[src/rtl/i2s_rx_deserializer.sv]
// Slave-mode Philips I2S receiver: oversamples SCK/WS/SD on clk and emits words on valid/ready.
// Optional macro I2S_RX_FRAME_ERR_EN adds a sticky frame_err flag for short/long words.
module i2s_rx_deserializer #(
    parameter int SYNC_STAGES = 2
) (
    input  logic        clk,
    input  logic        rst,
    input  logic        en,
    input  logic        frame_32,
    input  logic        sck,
    input  logic        ws,
    input  logic        sd,
    output logic [31:0] rx_data,
    output logic        rx_ch,
    output logic        rx_valid,
    input  logic        rx_ready,
    output logic        ovf,
`ifdef I2S_RX_FRAME_ERR_EN
    output logic        frame_err,
`endif
    input  logic        ovf_clr
);

    typedef enum logic {
        ST_SYNC  = 1'b0,
        ST_SHIFT = 1'b1
    } state_t;

    state_t                 state_q;
    logic [SYNC_STAGES-1:0] sck_sync_q;
    logic [SYNC_STAGES-1:0] ws_sync_q;
    logic [SYNC_STAGES-1:0] sd_sync_q;
    logic                   sck_prev_q;
    logic                   ws_q;
    logic [5:0]             cnt_q;
    logic [31:0]            shift_q;
    logic [31:0]            rx_data_q;
    logic                   rx_ch_q;
    logic                   rx_valid_q;
    logic                   ovf_q;
`ifdef I2S_RX_FRAME_ERR_EN
    logic                   frame_err_q;
`endif

    logic        sck_s;
    logic        ws_s;
    logic        sd_s;
    logic        sck_rise;
    logic        ws_edge;
    logic [5:0]  w_bits;
    logic [5:0]  bit_pos;
    logic [5:0]  cnt_d;
    logic [31:0] shift_d;
    logic        word_done;
    logic        accept;

    always_comb begin
        sck_s     = sck_sync_q[SYNC_STAGES-1];
        ws_s      = ws_sync_q[SYNC_STAGES-1];
        sd_s      = sd_sync_q[SYNC_STAGES-1];
        sck_rise  = sck_s & ~sck_prev_q;
        ws_edge   = ws_s ^ ws_q;
        w_bits    = frame_32 ? 6'd32 : 6'd16;
        bit_pos   = w_bits - 6'd1 - cnt_q;
        shift_d   = shift_q;
        if (cnt_q < w_bits) begin
            shift_d[bit_pos[4:0]] = sd_s;
        end
        // Bit count saturates at W+1 so long words remain distinguishable from exact ones
        cnt_d     = (cnt_q > w_bits) ? cnt_q : cnt_q + 6'd1;
        word_done = en && sck_rise && ws_edge && (state_q == ST_SHIFT);
        accept    = ~rx_valid_q | rx_ready;
    end

    always_ff @(posedge clk or posedge rst) begin
        if (rst) begin
            state_q     <= ST_SYNC;
            sck_sync_q  <= '0;
            ws_sync_q   <= '0;
            sd_sync_q   <= '0;
            sck_prev_q  <= 1'b0;
            ws_q        <= 1'b0;
            cnt_q       <= 6'd0;
            shift_q     <= 32'd0;
            rx_data_q   <= 32'd0;
            rx_ch_q     <= 1'b0;
            rx_valid_q  <= 1'b0;
            ovf_q       <= 1'b0;
`ifdef I2S_RX_FRAME_ERR_EN
            frame_err_q <= 1'b0;
`endif
        end else begin
            sck_sync_q <= {sck_sync_q[SYNC_STAGES-2:0], sck};
            ws_sync_q  <= {ws_sync_q[SYNC_STAGES-2:0], ws};
            sd_sync_q  <= {sd_sync_q[SYNC_STAGES-2:0], sd};
            sck_prev_q <= sck_s;
            if (sck_rise) begin
                ws_q <= ws_s;
            end

            if (!en) begin
                state_q <= ST_SYNC;
                cnt_q   <= 6'd0;
                shift_q <= 32'd0;
            end else if (sck_rise) begin
                case (state_q)
                    ST_SYNC: begin
                        if (ws_edge) begin
                            state_q <= ST_SHIFT;
                            cnt_q   <= 6'd0;
                            shift_q <= 32'd0;
                        end
                    end
                    default: begin
                        if (ws_edge) begin
                            cnt_q   <= 6'd0;
                            shift_q <= 32'd0;
                        end else begin
                            cnt_q   <= cnt_d;
                            shift_q <= shift_d;
                        end
                    end
                endcase
            end

            if (word_done && accept) begin
                rx_data_q  <= shift_d;
                rx_ch_q    <= ws_q;
                rx_valid_q <= 1'b1;
            end else if (rx_valid_q && rx_ready) begin
                rx_valid_q <= 1'b0;
            end

            if (word_done && !accept) begin
                ovf_q <= 1'b1;
            end else if (ovf_clr) begin
                ovf_q <= 1'b0;
            end

`ifdef I2S_RX_FRAME_ERR_EN
            if (word_done && (cnt_d != w_bits)) begin
                frame_err_q <= 1'b1;
            end else if (ovf_clr) begin
                frame_err_q <= 1'b0;
            end
`endif
        end
    end

    assign rx_data  = rx_data_q;
    assign rx_ch    = rx_ch_q;
    assign rx_valid = rx_valid_q;
    assign ovf      = ovf_q;
`ifdef I2S_RX_FRAME_ERR_EN
    assign frame_err = frame_err_q;
`endif

endmodule

[config.mk]
export PLATFORM = asap7
export DESIGN_NAME = i2s_rx_deserializer
export DESIGN_NICKNAME = d
export VERILOG_FILES = /design/src/rtl/i2s_rx_deserializer.sv
export SDC_FILE = /design/constraint.sdc
export NUM_CORES = 1
export LEC_CHECK = 0
export BUFFER_PORTS_ARGS = -buffer_cell BUFx2_ASAP7_75t_R
export CORE_MARGIN = 2
export CORE_UTILIZATION = 25
export CORNER = BC
export CTS_CLUSTER_SIZE = 12
export DETAILED_ROUTE_END_ITERATION = 7
export PLACE_DENSITY = 0.49
export SYNTH_ARGS = -nofsm -noshare
export SYNTH_HDL_FRONTEND = slang
export SYNTH_SLANG_ARGS = --single-unit
[constraint.sdc]
# times in ps, capacitances in fF
create_clock -name clk -period 260 [get_ports clk]
set_clock_uncertainty 10 [all_clocks]
set_input_delay 13 -clock clk [delete_from_list [all_inputs] [get_ports clk]]
set_output_delay 13 -clock clk [all_outputs]
set_load 5 [all_outputs]
==> results of run 1 <==
## how the worst max path moves through the flow
stage / cells after the start / to / from
CTS: 5 / shift_q[2]$_DFFE_PP0P_ / cnt_q[4]$_DFFE_PP0P_
global route: 5 / shift_q[2]$_DFFE_PP0P_ / cnt_q[4]$_DFFE_PP0P_
global placement: 5 / shift_q[2]$_DFFE_PP0P_ / cnt_q[4]$_DFFE_PP0P_
floorplan: 6 / cnt_q[2]$_DFFE_PP0P_ / ws_q$_DFFE_PP0P_
detailed placement: 5 / shift_q[2]$_DFFE_PP0P_ / cnt_q[4]$_DFFE_PP0P_
finish: 5 / shift_q[2]$_DFFE_PP0P_ / cnt_q[4]$_DFFE_PP0P_
## cells by family after synthesis
kind of cell,after synthesis
AND/OR/NAND/NOR,141
other,1
XOR/XNOR,4
buffers and inverters,78
flip-flops,82
AO/OA/AOI/OAI,115
## power breakdown
part	internal [mW]	total, mW	switching, mW	leakage (nW)
clock	0.147	0.316	0.169	1.38
sequential	0.409	0.442	0.0330	8.97
combinational	0.134	0.332	0.198	25.7
## flip-flops by register name (all words and copies together) (netlist names)
signal,cells
sd_sync_q,2
rx_data,32
rx_ch,1
ovf,1
shift_q,32
state_q,1
cnt_q,6
sck_prev_q,1
sck_sync_q,2
ws_q,1
ws_sync_q,2
rx_valid,1
## worst max-delay path, delay by kind of cell, from the launching register on
kind | cells | cell delay, ps
AOI/OAI and AO/OA | 3 | 66
DFF | 1 | 59
and+or+nand+nor | 2 | 75
## final cells by class
class | instances | area [µm²]
Fill cell | 1169 | 172.6
Sequential cell | 82 | 31.08
Multi-Input combinational cell | 260 | 26.74
Timing Repair Buffer | 84 | 6.517
Tie cell | 82 | 3.587
Tap cell | 116 | 3.383
Inverter | 47 | 2.085
Clock buffer | 13 | 1.516
Clock inverter | 3 | 0.2624
## cell usage in the layout (no fill, tap or decap), types with 3 or more instances in the layout
cell type,instances
AND2x2_ASAP7_75t_R,34
AND3x1_ASAP7_75t_R,33
AND5x1_ASAP7_75t_R,10
AO21x1_ASAP7_75t_R,43
AOI21x1_ASAP7_75t_R,25
BUFx2_ASAP7_75t_R,74
BUFx3_ASAP7_75t_R,7
BUFx4_ASAP7_75t_R,9
BUFx6f_ASAP7_75t_R,4
BUFx8_ASAP7_75t_R,3
DFFASRHQNx1_ASAP7_75t_R,82
INVx1_ASAP7_75t_R,45
NAND2x1_ASAP7_75t_R,32
NOR2x1_ASAP7_75t_R,10
OA211x2_ASAP7_75t_R,5
OA21x2_ASAP7_75t_R,3
OAI21x1_ASAP7_75t_R,5
OAI22x1_ASAP7_75t_R,33
OR2x2_ASAP7_75t_R,4
OR3x1_ASAP7_75t_R,3
OR4x1_ASAP7_75t_R,10
TIEHIx1_ASAP7_75t_R,82
## timing repair
item                       CTS  global route
hold endpoints to repair    42             1
hold buffers                29             1
setup endpoints to repair    0             0
## per-layer routing
metal | vias up | wire length, µm | share of wire [%] | global-route usage [%]
M1 | 1639 | - | - | -
M2 | 2479 | 496 | 37 | 8.983
M3 | 195 | 722 | 54 | 9.182
M4 | 45 | 87 | 6.5 | 1.331
M5 | 0 | 39 | 2.9 | 1.204
M6 | 0 | 0 | 0 | 0
M7 | - | 0 | 0 | 0
## stage by stage
stage               hold WS, ps  setup slack, ps  area, µm²  power, mW
global route             0.5218            20.65      75.17      1.137
detailed placement        4.243            32.75      71.21     0.7832
finish                    2.072            28.40      75.17      1.090
global placement          4.134            35.55      71.21     0.7821
CTS                      0.4131            28.13      75.10      1.105
floorplan                -6.972            55.00      66.66     0.7043
==> results.md, run 1 <==
- Result of the run: complete, no violations
- Number of distinct library cells after synthesis: 31
- Height of the die: 19.89 µm
- Time the worst path needs with I/O delays and setup: 231.6 ps
- Top-Level Pins: 44
- FF+latch count, synth: 82
- Maximum number of pins on one net before global-route repair: 36
- Summed instance area of the synthesized netlist: 63.12 µm²
- Row count: 58
- Reg2reg end: shift_q[2]$_DFFE_PP0P_
- Net count reported at finish: 575
- Placed cells: 641
- Setup violations, final: 0
- Average via count per standard cell: 6.344
- Number of diodes added for antenna fixing: 0
- Critical path, cell by cell: OA21x2, AND3x1, AND3x1, AO21x1, OAI22x1
- First-pass GRT wire length: 2.159 mm
- Number of instances in the synthesized netlist: 421
- Cell types occupying the most area after synthesis: DFFASRHQNx1_ASAP7_75t_R (49%), OAI22x1_ASAP7_75t_R (7.6%), AO21x1_ASAP7_75t_R (6.0%)
- Global routing usage summed across all routing layers: 4.273%
- Detailed-router iteration count before antenna repair: 3
- Startpoint of the lowest-slack register-to-register path: cnt_q[4]$_DFFE_PP0P_
- Sequential cell area fraction in the yosys report: 49.25%
- Critical Path Slowest Stage Cell: DFFASRHQNx1_ASAP7_75t_R
- Number of levels the H-tree was split into: 3
- Fraction of registers with async set/reset: 100.0%
- Die extent in x: 19.89 µm
- Core region area: 247.8 µm²
- Worst skew pair latency: 49 ps
- Fmax: 4318 MHz
- Setup repair after global routing missed its margin: false
- Most frequently used flop master after synthesis: DFFASRHQNx1_ASAP7_75t_R
- Weighted congestion reported at the end of routability-driven placement: 0.5461
- Layout area overhead: 19.10%
- Element type at the critical path end: flop
- Synthesized-area fraction occupied by ao, oa, aoi and oai cells: 20.77%
- Max-slew violation count: 0
- Startpoint types: flop
- CTS sink count: 82
- Most instantiated library cell after synthesis: DFFASRHQNx1_ASAP7_75t_R
- Worst-case headroom to the max-slew limit: 64.80%
- Fraction of final layout cells with drive strength greater than 1: 26.80%
- Number of cells on the worst reg-to-reg path: 5
- Clock buffer depth: 2
- Largest family of logic cells by synthesized area: compound AO/OA/AOI/OAI gates
- Total congestion overflow: 0
- Worst reg-to-reg setup slack: 28 ps
- Transition time at the pin with the least slew margin: 112.6 ps
- Cell types with the highest counts after synthesis: DFFASRHQNx1_ASAP7_75t_R (82), INVx1_ASAP7_75t_R (46), AO21x1_ASAP7_75t_R (43), AND2x2_ASAP7_75t_R (34)
- HPWL reported at the end of detailed placement: 949.4 µm
- Root Buffer: BUFx4_ASAP7_75t_R
- Fraction of synthesized cell area taken by the top area cell type: 49.25%
- Type of the setup path with the least slack: reg -> reg
- Number of warnings reported in the yosys synthesis log: 1
- Post-route clock period utilization: 89.08%
- Largest stage delay on the critical path: 59 ps
- CTS tree: built
- Routed Antenna Nets: 0
- Leakage component of the power: 36.05 nW
- Setup total negative slack: 0 ps
- Start point of the worst min-delay path: en
- Per-cell routed wire length: 1.958 µm
- Cell Pwr Density: 14510 nW/µm²
- Drt drc: 0
- Die Area: 395.6 µm²
- Worst Path Required: 285 ps
- Critical path peak fanout: 16
- Clock slew seen by the registers of the worst setup and hold paths: 20 ps
- Worst hold path class: in -> reg
- Via count of the first global-routing pass: 4201
- Fin util: 30.34%
- Average instance area after synthesis: 0.1499 µm²
- Post-cts repair resize count: 0
- Cell seen most often among critical-path stages: AND3x1_ASAP7_75t_R
- Starting DRT DRC Count: 76
- Hold Path Sink: rx_valid$_DFFE_PP0P_
- Area share of and/or/nand/nor cells after synthesis: 20.56%
- TritonCTS buffer count: 9
- Non-filler instance count after layout: 687
- Initial standard-cell utilization of the core: 25.47%
- Max Cap Viol: 0
- Routed via count: 4358
- Worst hold path stage count: 5
- Count of input and output buffers: 43
- Post-synthesis xor/xnor area fraction: 1.040%
- Postcts setup bufs: 0
- Most area-hungry cell type in the Yosys netlist: DFFASRHQNx1_ASAP7_75t_R
- Routed wire length: 1.345 mm
- Critical path arrival: 257 ps
- Endpoints failing hold: 0
- Synthesized-area fraction occupied by adder cells: 0%
- Worst ir drop on vdd: 3.559 mV
(Power assumes the default switching activity.)
==> run 2, diff against run 1 <==
--- a/config.mk
+++ b/config.mk
@@ -11,7 +11,7 @@
 export CORNER = BC
 export CTS_CLUSTER_SIZE = 12
 export DETAILED_ROUTE_END_ITERATION = 7
-export PLACE_DENSITY = 0.49
+export PLACE_DENSITY_LB_ADDON = 0.05
 export SYNTH_ARGS = -nofsm -noshare
 export SYNTH_HDL_FRONTEND = slang
 export SYNTH_SLANG_ARGS = --single-unit
==> run 2 against run 1 <==
Net effect:
- cell area up 0.17%
- sequential cell count unchanged
- worst setup slack better by 5.6 ps
- largest power group unchanged
- highest routed layer unchanged
==> results.md, run 2 (same netlist as run 1, synthesis figures left out) <==
- Result of the run: complete, no violations
- Maximum number of pins on one net before global-route repair: 32
- Transition time at the pin with the least slew margin: 97.45 ps
- Number of buffer and inverter instances along the worst setup path: 1
- Net count reported at finish: 576
- Time the worst path needs with I/O delays and setup: 226.0 ps
- Count of input and output buffers: 43
- TritonCTS buffer count: 9
- Row count: 58
- Worst skew pair latency: 48 ps
- Per-cell routed wire length: 2.096 µm
- Post-cts repair resize count: 0
- Worst hold path class: in -> reg
- Leakage component of the power: 36.48 nW
- CTS tree: built
- Root Buffer: BUFx4_ASAP7_75t_R
- Startpoint types: flop
- Max Cap Viol: 0
- Starting DRT DRC Count: 64
- Setup violations, final: 0
- Critical path peak fanout: 23
- Average via count per standard cell: 6.345
- Weighted congestion reported at the end of routability-driven placement: 0.5187
- Global routing usage summed across all routing layers: 4.561%
- Cell Pwr Density: 14640 nW/µm²
- Critical Path Slowest Stage Cell: DFFASRHQNx1_ASAP7_75t_R
- Type of the setup path with the least slack: reg -> reg
- Max-slew violation count: 0
- Initial standard-cell utilization of the core: 25.47%
- Routed wire length: 1.438 mm
- Height of the die: 19.89 µm
- Worst ir drop on vdd: 3.657 mV
- Worst-case headroom to the max-slew limit: 69.55%
- Setup total negative slack: 0 ps
- Fraction of final layout cells with drive strength greater than 1: 26.67%
- Worst Path Required: 284 ps
- Most frequent cells in the layout: DFFASRHQNx1_ASAP7_75t_R (82), TIEHIx1_ASAP7_75t_R (82), BUFx2_ASAP7_75t_R (74)
- Largest stage delay on the critical path: 58 ps
- HPWL reported at the end of detailed placement: 981 µm
- Post-route clock period utilization: 86.92%
- Via count of the first global-routing pass: 4181
- Layout area overhead: 19.31%
- First-pass GRT wire length: 2.286 mm
- Critical path, cell by cell: XOR2x1, OA211x2, OR2x6, BUFx6f, OAI22x1
- Drt drc: 0
- Worst path top cell family by delay: flip-flops
- Routed Antenna Nets: 0
- Fmax: 4425 MHz
- Critical path arrival: 250 ps
- Number of diodes added for antenna fixing: 0
- Number of levels the H-tree was split into: 3
- Element type at the critical path end: flop
- CTS sink count: 82
- Clock buffer depth: 2
- Die Area: 395.6 µm²
- Endpoints failing hold: 0
- Clock slew seen by the registers of the worst setup and hold paths: 18 ps
- Setup repair after global routing missed its margin: false
- Routed via count: 4353
- Placed cells: 642
- Non-filler instance count after layout: 686
- Post-cts hold buffer count: 30
- Top-Level Pins: 44
- Detailed-router iteration count before antenna repair: 3
- Total congestion overflow: 0
- Postcts setup bufs: 0
- Core region area: 247.8 µm²
- Die extent in x: 19.89 µm
-- run 2: final timing paths --
kind / start / endpoint / slack (ps) / cells after the start
min in group asynchronous: rst / shift_q[30]$_DFFE_PP0P_ / 7 / 5
setup reg to reg: ws_q$_DFFE_PP0P_ / shift_q[11]$_DFFE_PP0P_ / 34 / 5
setup / recovery: ws_q$_DFFE_PP0P_ / shift_q[11]$_DFFE_PP0P_ / 34 / 5
max in group asynchronous: rst / shift_q[23]$_DFFE_PP0P_ / 168 / 6
hold reg to reg: sck_sync_q[0]$_DFF_PP0_ / sck_sync_q[1]$_DFF_PP0_ / 20 / 1
hold / removal: en / rx_valid$_DFFE_PP0P_ / 3 / 5
-- run 2: per-layer routing --
layer / up-vias / wire length, µm / track usage (%)
M1: 1640 / - / -
M2: 2532 / 589 / 10.10
M3: 142 / 732 / 9.379
M4: 39 / 64 / 1.092
M5: 0 / 52 / 1.612
M6: 0 / 0 / 0
M7: - / 0 / 0
-- run 2: metrics by stage --
step,utilization [%],power [mW],area (µm²),worst slack [ps],hold WS (ps)
2_1_floorplan,-,0.7043,66.66,55.00,-6.972
5_1_grt,30.39,1.149,75.31,27.87,1.876
4_1_cts,30.39,1.122,75.31,36.11,0.001686
3_3_place_gp,28.80,0.7800,71.35,42.72,4.254
3_5_place_dp,28.80,0.7809,71.35,40.83,4.180
6_report,30.39,1.103,75.31,34.01,2.802
-- run 2: worst register-to-register path: stages, from the launching register on --
cell                     delay [ps]
DFFASRHQNx1_ASAP7_75t_R          58
XOR2x1_ASAP7_75t_R               30
OA211x2_ASAP7_75t_R              29
OR2x6_ASAP7_75t_R                30
BUFx6f_ASAP7_75t_R               37
OAI22x1_ASAP7_75t_R              19
-- run 2: cell type report --
class / count / area, µm²
fill: 1198 / 172.5
sequential: 82 / 31.08
multi-input combinational: 260 / 26.74
timing repair buffer: 85 / 6.663
tie: 82 / 3.587
tap: 116 / 3.383
inverter: 47 / 2.085
clock buffer: 13 / 1.691
clock inverter: 1 / 0.07290
-- run 2: where the power goes --
part	internal, mW	total [mW]	switching [mW]
clock	0.167	0.331	0.164
combinational	0.134	0.332	0.199
sequential	0.409	0.440	0.0303
==> run 3, diff against run 2 <==
--- a/config.mk
+++ b/config.mk
@@ -11,7 +11,8 @@
 export CORNER = BC
 export CTS_CLUSTER_SIZE = 12
 export DETAILED_ROUTE_END_ITERATION = 7
-export PLACE_DENSITY_LB_ADDON = 0.05
+export PLACE_DENSITY = 0.52
+export REMOVE_ABC_BUFFERS = 1
 export SYNTH_ARGS = -nofsm -noshare
 export SYNTH_HDL_FRONTEND = slang
 export SYNTH_SLANG_ARGS = --single-unit
==> run 3 against run 2 <==
Net effect:
- via count down 2.2%
- largest power group unchanged
- cell area is 0.54% lower
- core utilization down 0.16 points
- critical path type unchanged
- hold slack worse by 0.49 ps
- clock-buffer cell count stayed put
- die area stayed put
- sequential cell count unchanged
- wire length shrank 13%
- fmax shrank 6.3%
==> results.md, run 3 (same netlist as run 1, synthesis figures left out) <==
- Weighted congestion reported at the end of routability-driven placement: 0.5374
- Row count: 58
- Fraction of final layout cells with drive strength greater than 1: 26.28%
- Root Buffer: BUFx4_ASAP7_75t_R
- HPWL reported at the end of detailed placement: 905.6 µm
- First-pass GRT wire length: 2.026 mm
- Post-cts hold buffer count: 27
- Worst skew pair latency: 47 ps
- Global routing usage summed across all routing layers: 3.974%
- Type of the setup path with the least slack: reg -> reg
- CTS tree: built
- Routed via count: 4259
- Die extent in x: 19.89 µm
- Setup repair after global routing missed its margin: false
- Worst ir drop on vdd: 4.301 mV
- Height of the die: 19.89 µm
- Die Area: 395.6 µm²
- Result of the run: complete, no violations
- Setup total negative slack: 0 ps
- Sequential Power Share: 40.3%
- Count of input and output buffers: 43
- Placed standard-cell area: 71.09 µm²
- Top-Level Pins: 44
- CTS sink count: 82
- Cell Pwr Density: 14600 nW/µm²
- Total congestion overflow: 0
- Layout area overhead: 18.66%
- Worst-case headroom to the max-slew limit: 44.79%
- Element type at the critical path end: flop
- Length of routed M3 wiring: 618 µm
- Postcts setup bufs: 0
- Routed Antenna Nets: 0
- Fmax: 4147 MHz
- Transition time at the pin with the least slew margin: 176.7 ps
- Fill cell total of the finished layout: 1149
- Setup slack after placement: 28.05 ps
- Maximum number of pins on one net before global-route repair: 83
- Worst Path Required: 282 ps
- Clock slew seen by the registers of the worst setup and hold paths: 18 ps
- Worst hold path class: in -> reg
- Worst reg-to-reg setup slack: 19 ps
- Detailed-router iteration count before antenna repair: 3
- Initial standard-cell utilization of the core: 25.47%
- Post-route clock period utilization: 92.75%
- Starting DRT DRC Count: 123
- Max Cap Viol: 0
- Endpoints failing hold: 0
- Internal Power: 0.7093 mW
- Leakage component of the power: 36.05 nW
- Critical path arrival: 263 ps
- Drt drc: 0
- Clock buffer depth: 2
- Worst hold path stage count: 5
- Setup violations, final: 0
- Post-cts repair resize count: 0
- Combinational Power Share: 30.2%
- Critical path peak fanout: 28
- Startpoint of the lowest-slack register-to-register path: ws_q$_DFFE_PP0P_
- Max-slew violation count: 0
- Hold Path Sink: rx_valid$_DFFE_PP0P_
- Routed M2 length: 511 µm
- Worst Slack Setup Final: 18.85 ps
- Core region area: 247.8 µm²
- Start point of the worst min-delay path: en
- TritonCTS buffer count: 9
- Net switching power of the design: 0.3839 mW
- Average via count per standard cell: 6.236
- Per-cell routed wire length: 1.837 µm
- Proportion of power drawn by the clock network: 29.5%
- Switching share of total power: 35.12%
- Most frequent cells in the layout: DFFASRHQNx1_ASAP7_75t_R (82), TIEHIx1_ASAP7_75t_R (82), BUFx2_ASAP7_75t_R (72)
- Length of routed M4 wiring: 96 µm
- Reg2reg end: shift_q[17]$_DFFE_PP0P_
- Time the worst path needs with I/O delays and setup: 241.1 ps
- Net count reported at finish: 573
- Total Power: 1.093 mW
- Startpoint types: flop
- Number of cells on the worst reg-to-reg path: 5
- Routed wire length: 1.255 mm
- Via count of the first global-routing pass: 4041
- Number of diodes added for antenna fixing: 0
- Fin area: 74.90 µm²
- Number of levels the H-tree was split into: 3
==> run 3: changes by cell type in the layout (fill, tap and decap cells not counted) <==
cell / before / now
BUFx3_ASAP7_75t_R: 7 / 9
BUFx2_ASAP7_75t_R: 74 / 72
BUFx6f_ASAP7_75t_R: 5 / 2
==> run 3: worst max path at each step <==
stage | cells past startpoint | start | slack [ps] | endpoint
after floorplan | 5 | ws_q$_DFFE_PP0P_ | 15 | rx_data[0]$_DFFE_PP0P_
after global placement | 5 | ws_q$_DFFE_PP0P_ | 33 | shift_q[14]$_DFFE_PP0P_
after detailed placement | 5 | ws_q$_DFFE_PP0P_ | 28 | shift_q[9]$_DFFE_PP0P_
after CTS | 5 | ws_q$_DFFE_PP0P_ | 25 | shift_q[13]$_DFFE_PP0P_
after global routing | 5 | ws_q$_DFFE_PP0P_ | 14 | shift_q[13]$_DFFE_PP0P_
final | 5 | ws_q$_DFFE_PP0P_ | 19 | shift_q[17]$_DFFE_PP0P_
==> run 3: critical path, cell delays in order (launching register included) <==
cell and delay, ps:
DFFASRHQNx1_ASAP7_75t_R 57, XOR2x1_ASAP7_75t_R 29, OA211x2_ASAP7_75t_R 28, OR2x6_ASAP7_75t_R 31
BUFx3_ASAP7_75t_R 38, OAI22x1_ASAP7_75t_R 15
==> run 3: routing by layer <==
metal  global-route usage, %  part of all wire, %  up-vias
M7                         0                    0        -
M6                         0                    0        0
M5                    0.8571                  2.2        0
M4                     1.698                  7.6       29
M3                     7.970                   49      195
M2                     8.852                   41     2401
M1                         -                    -     1634
==> run 3: cell type report <==
cell class / count / area (µm²) / share of cell area [%]
flip-flops and latches: 82 / 31.08 / 41.50
inverters: 47 / 2.085 / 2.784
clock buffers: 13 / 1.691 / 2.258
clock inverters: 1 / 0.07290 / 0.09733
tie cells: 82 / 3.587 / 4.789
multi-input cells: 260 / 26.74 / 35.70
well taps: 116 / 3.383 / 4.516
repair buffers: 82 / 6.255 / 8.351
==> run 3: power groups by stage <==
stage	combinational, mW	sequential, mW	clock (mW)
after global placement	0.327	0.451	0
after detailed placement	0.328	0.452	0
final	0.330	0.441	0.323
after floorplan	0.245	0.450	0
after global routing	0.349	0.444	0.343
after CTS	0.337	0.442	0.329
==> run 3: stage by stage <==
| stage | utilization, % | hold slack (ps) | instances |
|---|---|---|---|
| 2_1_floorplan | - | -6.972 | 471 |
| 3_3_place_gp | 28.69 | 4.221 | 641 |
| 3_5_place_dp | 28.69 | 4.206 | 641 |
| 4_1_cts | 30.20 | 0.8831 | 682 |
| 5_1_grt | 30.23 | 0.3494 | 683 |
| 6_report | 30.23 | 2.315 | 683 |
